==> src/rtl/clk_period_meter.sv <==
// Measures the period and high time of a slow asynchronous input in system-clock
// cycles, with a one-cycle update strobe, a lock flag and a saturating timeout.
module clk_period_meter #(
    parameter int COUNT_WIDTH = 16,
    parameter int SYNC_STAGES = 2
) (
    input  logic                   clk,
    input  logic                   rst,
    input  logic                   sig_in,
    output logic [COUNT_WIDTH-1:0] period,
    output logic [COUNT_WIDTH-1:0] high_time,
    output logic                   meas_valid,
    output logic                   locked,
    output logic                   timeout
);

    localparam logic [1:0] ST_IDLE    = 2'd0;
    localparam logic [1:0] ST_MEASURE = 2'd1;
    localparam logic [1:0] ST_TIMEOUT = 2'd2;

    localparam logic [COUNT_WIDTH-1:0] CNT_MAX = '1;

    logic [SYNC_STAGES-1:0] sync_q;
    logic                   s;
    logic                   s_d;
    logic                   rise;
    logic                   fall;

    logic [1:0]             state;
    logic [COUNT_WIDTH-1:0] cnt;
    logic [COUNT_WIDTH-1:0] cnt_inc;
    logic [COUNT_WIDTH-1:0] hi_reg;
    logic                   have_prev;

    // NOTE: the synchroniser is cleared by rst as well, so no stale edge
    // left in the chain can be detected after reset is released.
    always_ff @(posedge clk) begin
        if (rst) begin
            sync_q <= '0;
            s_d    <= 1'b0;
        end else begin
            sync_q <= {sync_q[SYNC_STAGES-2:0], sig_in};
            s_d    <= s;
        end
    end

    assign s    = sync_q[SYNC_STAGES-1];
    assign rise = s & ~s_d;
    assign fall = ~s & s_d;

    // Never wraps: cnt_inc is only used while cnt is below CNT_MAX.
    assign cnt_inc = cnt + 1'b1;

    always_ff @(posedge clk) begin
        if (rst) begin
            state      <= ST_IDLE;
            cnt        <= '0;
            hi_reg     <= '0;
            have_prev  <= 1'b0;
            period     <= '0;
            high_time  <= '0;
            meas_valid <= 1'b0;
            locked     <= 1'b0;
            timeout    <= 1'b0;
        end else begin
            meas_valid <= 1'b0;
            case (state)
                ST_IDLE: begin
                    if (rise) begin
                        cnt    <= '0;
                        hi_reg <= '0;
                        state  <= ST_MEASURE;
                    end
                end
                ST_MEASURE: begin
                    if (cnt == CNT_MAX) begin
                        // Saturated: a rise arriving this cycle is discarded.
                        state     <= ST_TIMEOUT;
                        timeout   <= 1'b1;
                        locked    <= 1'b0;
                        have_prev <= 1'b0;
                    end else if (rise) begin
                        period     <= cnt_inc;
                        high_time  <= hi_reg;
                        meas_valid <= 1'b1;
                        locked     <= have_prev && (cnt_inc == period);
                        have_prev  <= 1'b1;
                        cnt        <= '0;
                        hi_reg     <= '0;
                    end else begin
                        cnt <= cnt_inc;
                        if (fall) begin
                            hi_reg <= cnt_inc;
                        end
                    end
                end
                ST_TIMEOUT: begin
                    if (rise) begin
                        timeout <= 1'b0;
                        cnt     <= '0;
                        hi_reg  <= '0;
                        state   <= ST_MEASURE;
                    end
                end
                default: begin
                    state <= ST_IDLE;
                end
            endcase
        end
    end

endmodule
==> config.mk <==
export PLATFORM = ihp-sg13g2
export DESIGN_NAME = clk_period_meter
export DESIGN_NICKNAME = d
export VERILOG_FILES = /design/src/rtl/clk_period_meter.sv
export SDC_FILE = /design/constraint.sdc
export NUM_CORES = 1
export LEC_CHECK = 0
export ABC_CLOCK_PERIOD_IN_PS = 1600
export BUFFER_PORTS_ARGS = -buffer_cell sg13g2_buf_1
export CORE_ASPECT_RATIO = 0.8
export CORE_MARGIN = 20
export CORE_UTILIZATION = 41
export CTS_CLUSTER_DIAMETER = 120
export DETAILED_ROUTE_END_ITERATION = 6
export GPL_TIMING_DRIVEN = 0
export PLACE_DENSITY = 0.66
export SLEW_MARGIN = 20
export SYNTH_ARGS = -nofsm -noshare
export SYNTH_HDL_FRONTEND = slang
export SYNTH_SLANG_ARGS = --single-unit
==> constraint.sdc <==
create_clock -name clk -period 1.6 [get_ports clk]
set_clock_uncertainty 0.1 [all_clocks]
set_input_delay 0.24 -clock clk [delete_from_list [all_inputs] [get_ports clk]]
set_output_delay 0.24 -clock clk [all_outputs]
set_load 0.1 [all_outputs]
==> flow_metrics.env, run 1 <==
export IMPL_placed_area_um2=8540
export IMPL_synth_cell_area_um2=7530
export IMPL_fin_cells=706
export IMPL_htree_levels=4
export IMPL_dpl_hpwl_um=12800
export IMPL_whs_path_depth=2
export IMPL_syn_to_final_growth_pct=39.1
export IMPL_dr_wl_metal3_um=7760
export IMPL_first_global_vias=4010
export IMPL_io_buffers=36
export IMPL_reg2reg_to="cnt[9]"
export IMPL_crit_chain="buf_8 -> nand3_1 -> buf_2 -> nor4_2 -> a21oi_2 -> buf_1 -> buf_1 -> buf_1 -> and2_1 -> o21ai_1 -> a21oi_1"
export IMPL_wl_metal2_um=9200
export IMPL_antenna_found_initial=0
export IMPL_first_pass_iters=5
export IMPL_maxSlewViolCount=0
export IMPL_fill_cells=977
export IMPL_grt_max_degree=17
export IMPL_final_layout_size_suffix_gt1_share_pct=18.1
export IMPL_violations="fanout limit, setup timing"
export IMPL_via_count=4088
export IMPL_die_area_um2=30900
export IMPL_clk_latency_ns=0.30
export IMPL_cts_buffer_depth=2
export IMPL_critical_path_arrival_ns=1.72
export IMPL_ir_drop_v=0.0273
export IMPL_hold_end="period[5]"
export IMPL_clk_pin_slew_ns=0.03
export IMPL_row_count=31
export IMPL_grt_ovfl_total=0
export IMPL_cp_slowest_cell="nor4_2"
export IMPL_wl_metal4_um=1170
export IMPL_hp_class="in -> reg"
export IMPL_cp_common_cell="buf_1"
export IMPL_coreArea_um2=17700
export IMPL_hold_path_startpoint="rst"
export IMPL_stdcell_area_um2=10500
export IMPL_fmax_mhz=603
export IMPL_cp_end_kind="flip-flop"
export IMPL_antenna_cells=0
export IMPL_dp_cells=617
export IMPL_relSlewSlack_pct=82.5
export IMPL_num_nets_final=704
export IMPL_postSynthCellCount=477
export IMPL_grt_use_total_pct=7.60
export IMPL_fin_crit_ns=1.66
export IMPL_setup_ws_ns=-0.0573
export IMPL_drtIter0Drc=233
export IMPL_fp_dieW_um=191
export IMPL_seq_area_frac_synth_pct=47.5
export IMPL_fin_tns_setup_ns=-0.227
export IMPL_r2r_slack_ns=-0.06
export IMPL_clock_root_buffer="buf_8"
export IMPL_ioPinCount=38
export IMPL_syn_area_per_cell_um2=15.8
export IMPL_yosys_warnings=1
export IMPL_p_leak_nw=521
export IMPL_max_stage_delay_ns=0.24
export IMPL_setup_viol=11
export IMPL_grt_pass1_wl_um=26400
export IMPL_place_congestion=0.492
export IMPL_hold_viol=0
export IMPL_wl_per_cell_um=25.7
export IMPL_maxCapViolCount=0
export IMPL_synthFlopType="dfrbpq_1"
export IMPL_critPathLaunchType="flip-flop"
export IMPL_wirelength_um=18100
export IMPL_status="finished, violations left"
export IMPL_finalCritPeriodShare_pct=104
export IMPL_rsz0062_at_grt="yes"
export IMPL_tightest_slew_ns=0.438
export IMPL_cts_tree="done"
export IMPL_antenna_left=0
export IMPL_vias_per_cell=5.79
export IMPL_drc=0
export IMPL_die_h_um=161
export IMPL_critPathKind="reg -> reg"
export IMPL_tapCellCount=0
export IMPL_required_ns=1.67
export IMPL_power_density_nw_per_um2=464
export IMPL_synthDistinctLibCells=35
export IMPL_clkSinkCount=73
export IMPL_reg2reg_depth=11
export IMPL_cts_buffers=17
export IMPL_worstPathMaxFanout=6
export IMPL_drv_fanout=1
export IMPL_place_ws_ns=-0.824
export IMPL_r2r_start="cnt[1]"
export IMPL_initial_core_util_pct=42.5
export IMPL_ys_ff_latch=73
[cell type report]
type | instances | area, um2 | area share [%]
Sequential cell | 73 | 3590 | 34.3
Multi-Input combinational cell | 351 | 3520 | 33.6
Timing Repair Buffer | 139 | 1540 | 14.7
Clock buffer | 17 | 749 | 7.16
Tie cell | 73 | 530 | 5.06
Buffer | 38 | 459 | 4.38
Inverter | 8 | 43.5 | 0.416
Clock inverter | 7 | 38.1 | 0.364
[worst max-delay path by stage]
stage,startpoint,to,slack [ns],depth (start not counted)
finish,cnt[1],cnt[9],-0.06,11
global route,cnt[9],cnt[9],-0.11,11
CTS,cnt[4],hi_reg[11],-0.02,12
detailed placement,cnt[4],cnt[12],-0.82,12
global placement,cnt[4],cnt[12],-0.20,9
floorplan,cnt[1],locked,0.17,9
[timing repair]
action,CTS,global route
resized for setup,64,60
pin swaps,30,52
setup buffers,44,33
hold buffers,1,0
endpoints found under the hold margin,1,0
setup endpoints to repair,70,59
[where the power goes]
| group | total (W) | switching, W | internal [W] |
|---|---|---|---|
| Clock | 0.00216 | 0.000655 | 0.00151 |
| Sequential | 0.00249 | 0.00000650 | 0.00249 |
| Combinational | 0.000201 | 0.000122 | 0.0000797 |
| Total | 0.00486 | 0.000784 | 0.00407 |
[metrics by stage]
stage,util [%],power (W),hold slack [ns]
detailed placement,48.2,0.00266,0.153
global placement,46.9,0.00264,0.150
finish,59.1,0.00486,0.0435
CTS,56.3,0.00486,0.0537
floorplan,-,0.00261,0.146
global route,59.1,0.00498,0.0618
[worst max-delay path: cells and delay by family (launching register included)]
family                 cells  cell delay, ns
buffers and inverters      5            0.47
DFF                        1            0.20
and+or+nand+nor            3            0.38
AOI/OAI and AO/OA          3            0.38
[cell usage after synthesis, types with 9 or more instances]
cell	instances	area share, %
dfrbpq_1	73	48
nor2_1	66	6.4
a21oi_1	48	5.8
nand2_1	46	4.4
o21ai_1	24	2.9
nor3_1	21	2.5
a22oi_1	19	2.7
buf_1	18	1.7
xnor2_1	17	3.3
buf_2	12	1.4
nand3_1	12	1.4
nand3b_1	12	2.0
nor2b_1	11	1.3
and2_1	10	1.2
xor2_1	9	1.7
[cell usage in the layout, fill, tap and decap left out, types with 8 or more instances in the layout]
master	n
buf_1	108
tiehi	73
dfrbpq_1	66
nor2_1	60
nand2_1	41
a21oi_1	40
buf_2	29
buf_8	25
o21ai_1	24
buf_16	21
nor3_1	20
a22oi_1	19
xnor2_1	17
inv_1	15
nand3_1	12
nand3b_1	12
nor2b_1	11
a21oi_2	11
buf_4	10
and2_1	10
xor2_1	9
nand2b_1	8
nor2_2	8
[cells by family (layout without fill, tap and decap cells)]
logic type	Yosys count	in the layout	synth area share [%]
other	1	73	0.0964
multiplexers	1	1	0.241
AND/OR/NAND/NOR	223	223	26.5
flip-flops	73	73	47.5
XOR/XNOR	26	26	5.01
buffers and inverters	52	209	7.42
AO/OA/AOI/OAI	101	101	13.2
[layer usage]
metal / global-route usage [%] / up-vias / part of all wire [%]
Metal5: 0 / - / 0.033
Metal4: 0.349 / 2 / 6.4
Metal3: 12.4 / 193 / 43
Metal2: 18.3 / 1822 / 51
Metal1: - / 2071 / -
Note: power is estimated with default switching activity, not from simulation.
==> inputs of run 2 (changes only) <==
--- a/config.mk
+++ b/config.mk
@@ -8,13 +8,14 @@
 export ABC_CLOCK_PERIOD_IN_PS = 1600
 export BUFFER_PORTS_ARGS = -buffer_cell sg13g2_buf_1
 export CORE_ASPECT_RATIO = 0.8
-export CORE_MARGIN = 20
 export CORE_UTILIZATION = 41
 export CTS_CLUSTER_DIAMETER = 120
 export DETAILED_ROUTE_END_ITERATION = 6
 export GPL_TIMING_DRIVEN = 0
 export PLACE_DENSITY = 0.66
+export RECOVER_POWER = 100
 export SLEW_MARGIN = 20
 export SYNTH_ARGS = -nofsm -noshare
 export SYNTH_HDL_FRONTEND = slang
 export SYNTH_SLANG_ARGS = --single-unit
+export TNS_END_PERCENT = 30
==> run 2 against run 1 <==
  * The flow still finishes with violations (fanout limit, setup timing)
  * Global-route usage increased by 0.58 points
  * Register-to-register slack got worse by 0.03 ns
  * First-iteration DRC count grew 61%
  * Count of clock-buffer cells in the layout did not move
  * Critical path type unchanged
  * Clock power barely moved
  * Via count up 0.20%
  * Critical path depth fell by 1
  * Sequential power is essentially flat
  * Maximum frequency is 1.7% lower
==> flow_metrics.env, run 2 (synthesis gave the netlist of run 1 again) <==
export IMPL_fp_dieW_um=186
export IMPL_wl_metal4_um=1200
export IMPL_row_count=31
export IMPL_fin_crit_ns=1.69
export IMPL_dp_cells=617
export IMPL_clk_latency_ns=0.30
export IMPL_drv_fanout=1
export IMPL_place_congestion=0.487
export IMPL_finalCritPeriodShare_pct=105
export IMPL_coreArea_um2=17700
export IMPL_hp_class="in -> reg"
export IMPL_antenna_left=0
export IMPL_grt_pass1_wl_um=26700
export IMPL_final_layout_size_suffix_gt1_share_pct=17.6
export IMPL_rsz0062_at_grt="yes"
export IMPL_antenna_cells=0
export IMPL_vias_per_cell=5.80
export IMPL_initial_core_util_pct=42.5
export IMPL_die_area_um2=29100
export IMPL_grt_max_degree=17
export IMPL_status="finished, violations left"
export IMPL_power_density_nw_per_um2=460
export IMPL_critPathKind="reg -> reg"
export IMPL_p_leak_nw=519
export IMPL_dr_wl_metal3_um=7670
export IMPL_grt_use_total_pct=8.18
export IMPL_via_count=4096
export IMPL_setup_viol=13
export IMPL_drc=0
export IMPL_cts_buffer_depth=2
export IMPL_wirelength_um=18000
export IMPL_relSlewSlack_pct=82.7
export IMPL_tapCellCount=0
export IMPL_fmax_mhz=593
export IMPL_cts_buffers=17
export IMPL_clk_pin_slew_ns=0.03
export IMPL_num_nets_final=704
export IMPL_cts_tree="done"
export IMPL_ir_drop_v=0.00984
export IMPL_critPathLaunchType="flip-flop"
export IMPL_first_pass_iters=5
export IMPL_critical_path_arrival_ns=1.76
export IMPL_mostFrequentLayoutCells="111 x buf_1, 73 x tiehi, 68 x dfrbpq_1, 59 x nor2_1, 45 x a21oi_1"
export IMPL_hold_viol=0
export IMPL_wl_per_cell_um=25.5
export IMPL_ioPinCount=38
export IMPL_first_global_vias=4040
export IMPL_violations="fanout limit, setup timing"
export IMPL_htree_levels=4
export IMPL_die_h_um=156
export IMPL_maxCapViolCount=0
export IMPL_antenna_found_initial=0
export IMPL_tightest_slew_ns=0.433
export IMPL_syn_to_final_growth_pct=39.9
export IMPL_wl_metal2_um=9090
export IMPL_maxSlewViolCount=0
export IMPL_worstPathMaxFanout=7
export IMPL_clock_root_buffer="buf_8"
export IMPL_fill_cells=960
export IMPL_final_common_cell="buf_1"
export IMPL_whs_ns=0.0588
export IMPL_grt_ovfl_total=0
export IMPL_drtIter0Drc=376
export IMPL_clkSinkCount=73
export IMPL_setup_ws_ns=-0.0860
export IMPL_fin_cells=706
export IMPL_io_buffers=36
export IMPL_dpl_hpwl_um=12800
export IMPL_final_util_pct=59.5
export IMPL_cp_end_kind="flip-flop"
export IMPL_required_ns=1.67
export IMPL_totalPowerFinal_w=0.00485
[run 2: cell count changes in the layout (fill, tap and decap cells not counted), moves of 2 or more]
cell and delta:
a21oi_1 +5, buf_4 +2, buf_1 +3, nor3_2 +3, buf_2 -6, nor3_1 -3, buf_16 +2, dfrbpq_1 +2
a21oi_2 -5, dfrbpq_2 -2
[run 2: cell type report]
cell class,count,area (um2),share of cell area [%]
inverters,8,43.5,0.413
clock buffers,17,749,7.11
tie cells,73,530,5.03
multi-input cells,351,3520,33.4
plain buffers,39,537,5.10
repair buffers,138,1530,14.5
flip-flops and latches,73,3590,34.0
clock inverters,7,38.1,0.362
[run 2: per-stage QoR]
stage	worst slack (ns)	area [um2]	setup TNS, ns
2_1_floorplan	0.168	8050	0
3_3_place_gp	-0.202	8310	-4.01
3_5_place_dp	-0.805	8540	-36.59
4_1_cts	-0.0208	9930	-0.0425
5_1_grt	-0.151	10500	-2.59
6_report	-0.0860	10500	-0.355
[run 2: timing repair]
action	CTS	global route
resized for setup	64	51
hold endpoints to repair	1	0
setup buffers	36	40
setup endpoints to repair	70	61
hold buffers	1	0
pin swaps	24	40
[run 2: worst max-delay path, stage by stage, from the launching register on]
cell,delay (ns)
dfrbpq_2,0.19
buf_8,0.08
nand3_1,0.12
buf_4,0.13
buf_16,0.08
or4_1,0.23
buf_1,0.10
nor2_1,0.23
a21oi_1,0.12
nand2b_1,0.11
a21oi_1,0.09
[run 2: report_power, final]
group / switching [W] / internal [W] / total (W)
Clock: 0.000643 / 0.00151 / 0.00215
Sequential: 0.00000668 / 0.00248 / 0.00249
Combinational: 0.000123 / 0.0000798 / 0.000202
[run 2: worst paths after layout]
check / start / end / slack [ns] / cells past startpoint
worst min-delay path: rst / period[5] / 0.06 / 2
worst max-delay path: cnt[4] / timeout / -0.09 / 10
worst max register to register: cnt[4] / timeout / -0.09 / 10
worst min register to register: sync_q[0] / sync_q[1] / 0.16 / 1
[run 2: routing by layer]
metal	vias to the layer above	track usage [%]	part of all wire, %
Metal2	1821	19.4	50
Metal4	7	0.415	6.7
Metal1	2077	-	-
Metal5	-	0	0.35
Metal3	191	13.5	43
==> inputs of run 3 (changes only) <==
==> constraint.sdc (replaced) <==
create_clock -name clk -period 1.6 [get_ports clk]
set_clock_uncertainty 0.1 [all_clocks]
set_input_delay 0.08 -clock clk [delete_from_list [all_inputs] [get_ports clk]]
set_output_delay 0.08 -clock clk [all_outputs]
set_load 0.1 [all_outputs]
==> run 3 against run 2 <==
  * The flow still finishes with violations (fanout limit, setup timing)
  * Worst hold slack better by 0.10 ns
  * Worst setup slack worse by 0.0017 ns
  * Global-route usage about the same
  * Wire length down 0.27%
  * Non-clock buffer count up 1
==> flow_metrics.env, run 3 (synthesis gave the netlist of run 1 again) <==
export IMPL_die_area_um2=29100
export IMPL_grt_max_degree=17
export IMPL_fmax_mhz=593
export IMPL_grt_ovfl_total=0
export IMPL_antenna_left=0
export IMPL_clock_root_buffer="buf_8"
export IMPL_wl_per_cell_um=25.4
export IMPL_io_buffers=36
export IMPL_drc=0
export IMPL_tapCellCount=0
export IMPL_clk_latency_ns=0.30
export IMPL_grt_pass1_wl_um=26700
export IMPL_placed_area_um2=8540
export IMPL_fill_cells=957
export IMPL_drv_fanout=1
export IMPL_fin_cells=707
export IMPL_final_common_cell="buf_1"
export IMPL_relSlewSlack_pct=82.8
export IMPL_rsz0062_at_grt="yes"
export IMPL_ioPinCount=38
export IMPL_cp_end_kind="flip-flop"
export IMPL_fin_tns_setup_ns=-0.317
export IMPL_via_count=4089
export IMPL_wirelength_um=18000
export IMPL_dpl_hpwl_um=12800
export IMPL_required_ns=1.67
export IMPL_finalCritPeriodShare_pct=105
export IMPL_status="finished, violations left"
export IMPL_register_area_um2=3590
export IMPL_setup_ws_ns=-0.0876
export IMPL_critPathKind="reg -> reg"
export IMPL_row_count=31
export IMPL_clkSinkCount=73
export IMPL_antenna_found_initial=0
export IMPL_num_nets_final=705
export IMPL_setup_viol=12
export IMPL_place_congestion=0.487
export IMPL_antenna_cells=0
export IMPL_fin_crit_ns=1.69
export IMPL_violations="fanout limit, setup timing"
export IMPL_stdcell_area_um2=10600
export IMPL_mostFrequentLayoutCells="111 x buf_1, 73 x tiehi, 68 x dfrbpq_1, 59 x nor2_1, 45 x a21oi_1"
export IMPL_multi_input_comb_area_um2=3520
export IMPL_ir_drop_v=0.00990
export IMPL_p_leak_nw=518
export IMPL_grt_use_total_pct=8.18
export IMPL_drtIter0Drc=352
export IMPL_fp_dieW_um=186
export IMPL_htree_levels=4
export IMPL_vias_per_cell=5.78
export IMPL_coreArea_um2=17700
export IMPL_cts_buffers=17
export IMPL_tightest_slew_ns=0.433
export IMPL_cts_tree="done"
export IMPL_clk_pin_slew_ns=0.03
export IMPL_dp_cells=617
export IMPL_first_pass_iters=5
export IMPL_die_h_um=156
export IMPL_worstPathMaxFanout=7
export IMPL_maxCapViolCount=0
export IMPL_critPathLaunchType="flip-flop"
export IMPL_cts_buffer_depth=2
export IMPL_hp_class="reg -> reg"
export IMPL_critical_path_arrival_ns=1.76
export IMPL_power_density_nw_per_um2=460
export IMPL_final_layout_size_suffix_gt1_share_pct=17.5
export IMPL_syn_to_final_growth_pct=40.2
export IMPL_maxSlewViolCount=0
export IMPL_initial_core_util_pct=42.5
export IMPL_place_ws_ns=-0.805
export IMPL_first_global_vias=4046
export IMPL_hold_viol=0
-- run 3: cell count changes in the layout (fill, tap and decap cells not counted), sizes merged --
cell / previous run / this run
dlygate4sd3: 1 / 2
-- run 3: power by group --
part | internal [W] | switching, W | total (W)
sequential | 0.00248 | 0.00000669 | 0.00249
clock | 0.00151 | 0.000645 | 0.00215
combinational | 0.0000811 | 0.000123 | 0.000204
total | 0.00407 | 0.000774 | 0.00485
-- run 3: what timing repair did --
item / CTS / global route
gates cloned: 0 / 0
setup buffers: 36 / 40
hold buffers: 2 / 0
gates resized for setup: 64 / 51
setup endpoints to repair: 70 / 61
pin swaps: 24 / 40
endpoints found under the hold margin: 3 / 0
-- run 3: final timing paths --
kind              from         to  slack, ns  depth (start not counted)
max reg2reg     cnt[4]    timeout      -0.09                         10
max             cnt[4]    timeout      -0.09                         10
min          sync_q[0]  sync_q[1]       0.16                          1
min reg2reg  sync_q[0]  sync_q[1]       0.16                          1
-- run 3: routing by layer --
layer   vias up  GRT usage (%)  wire [um]
Metal2     1824           19.4       9070
Metal4        4          0.415       1170
Metal3      180           13.5       7710
Metal5        -              0         26
Metal1     2081              -          -
-- run 3: cell type report --
| class | count | area share, % |
|---|---|---|
| plain buffers | 39 | 5.09 |
| clock buffers | 17 | 7.10 |
| clock inverters | 7 | 0.361 |
| inverters | 8 | 0.413 |
| multi-input cells | 351 | 33.4 |
| flip-flops and latches | 73 | 34.0 |
| tie cells | 73 | 5.02 |
| repair buffers | 139 | 14.6 |
-- run 3: per-stage QoR --
stage                     util [%]  hold WS [ns]  power (W)
after floorplan                  -        0.0701    0.00261
after global routing          59.5         0.185    0.00499
after global placement        46.9         0.129    0.00264
final                         59.5         0.162    0.00485
after CTS                     56.1         0.175    0.00484
after detailed placement      48.2         0.131    0.00266
-- run 3: worst max-delay path, cell delays in order, from the launching register on --
cell,delay (ns)
dfrbpq_2,0.19
buf_8,0.08
nand3_1,0.12
buf_4,0.13
buf_16,0.08
or4_1,0.23
buf_1,0.10
nor2_1,0.23
a21oi_1,0.12
nand2b_1,0.11
a21oi_1,0.09
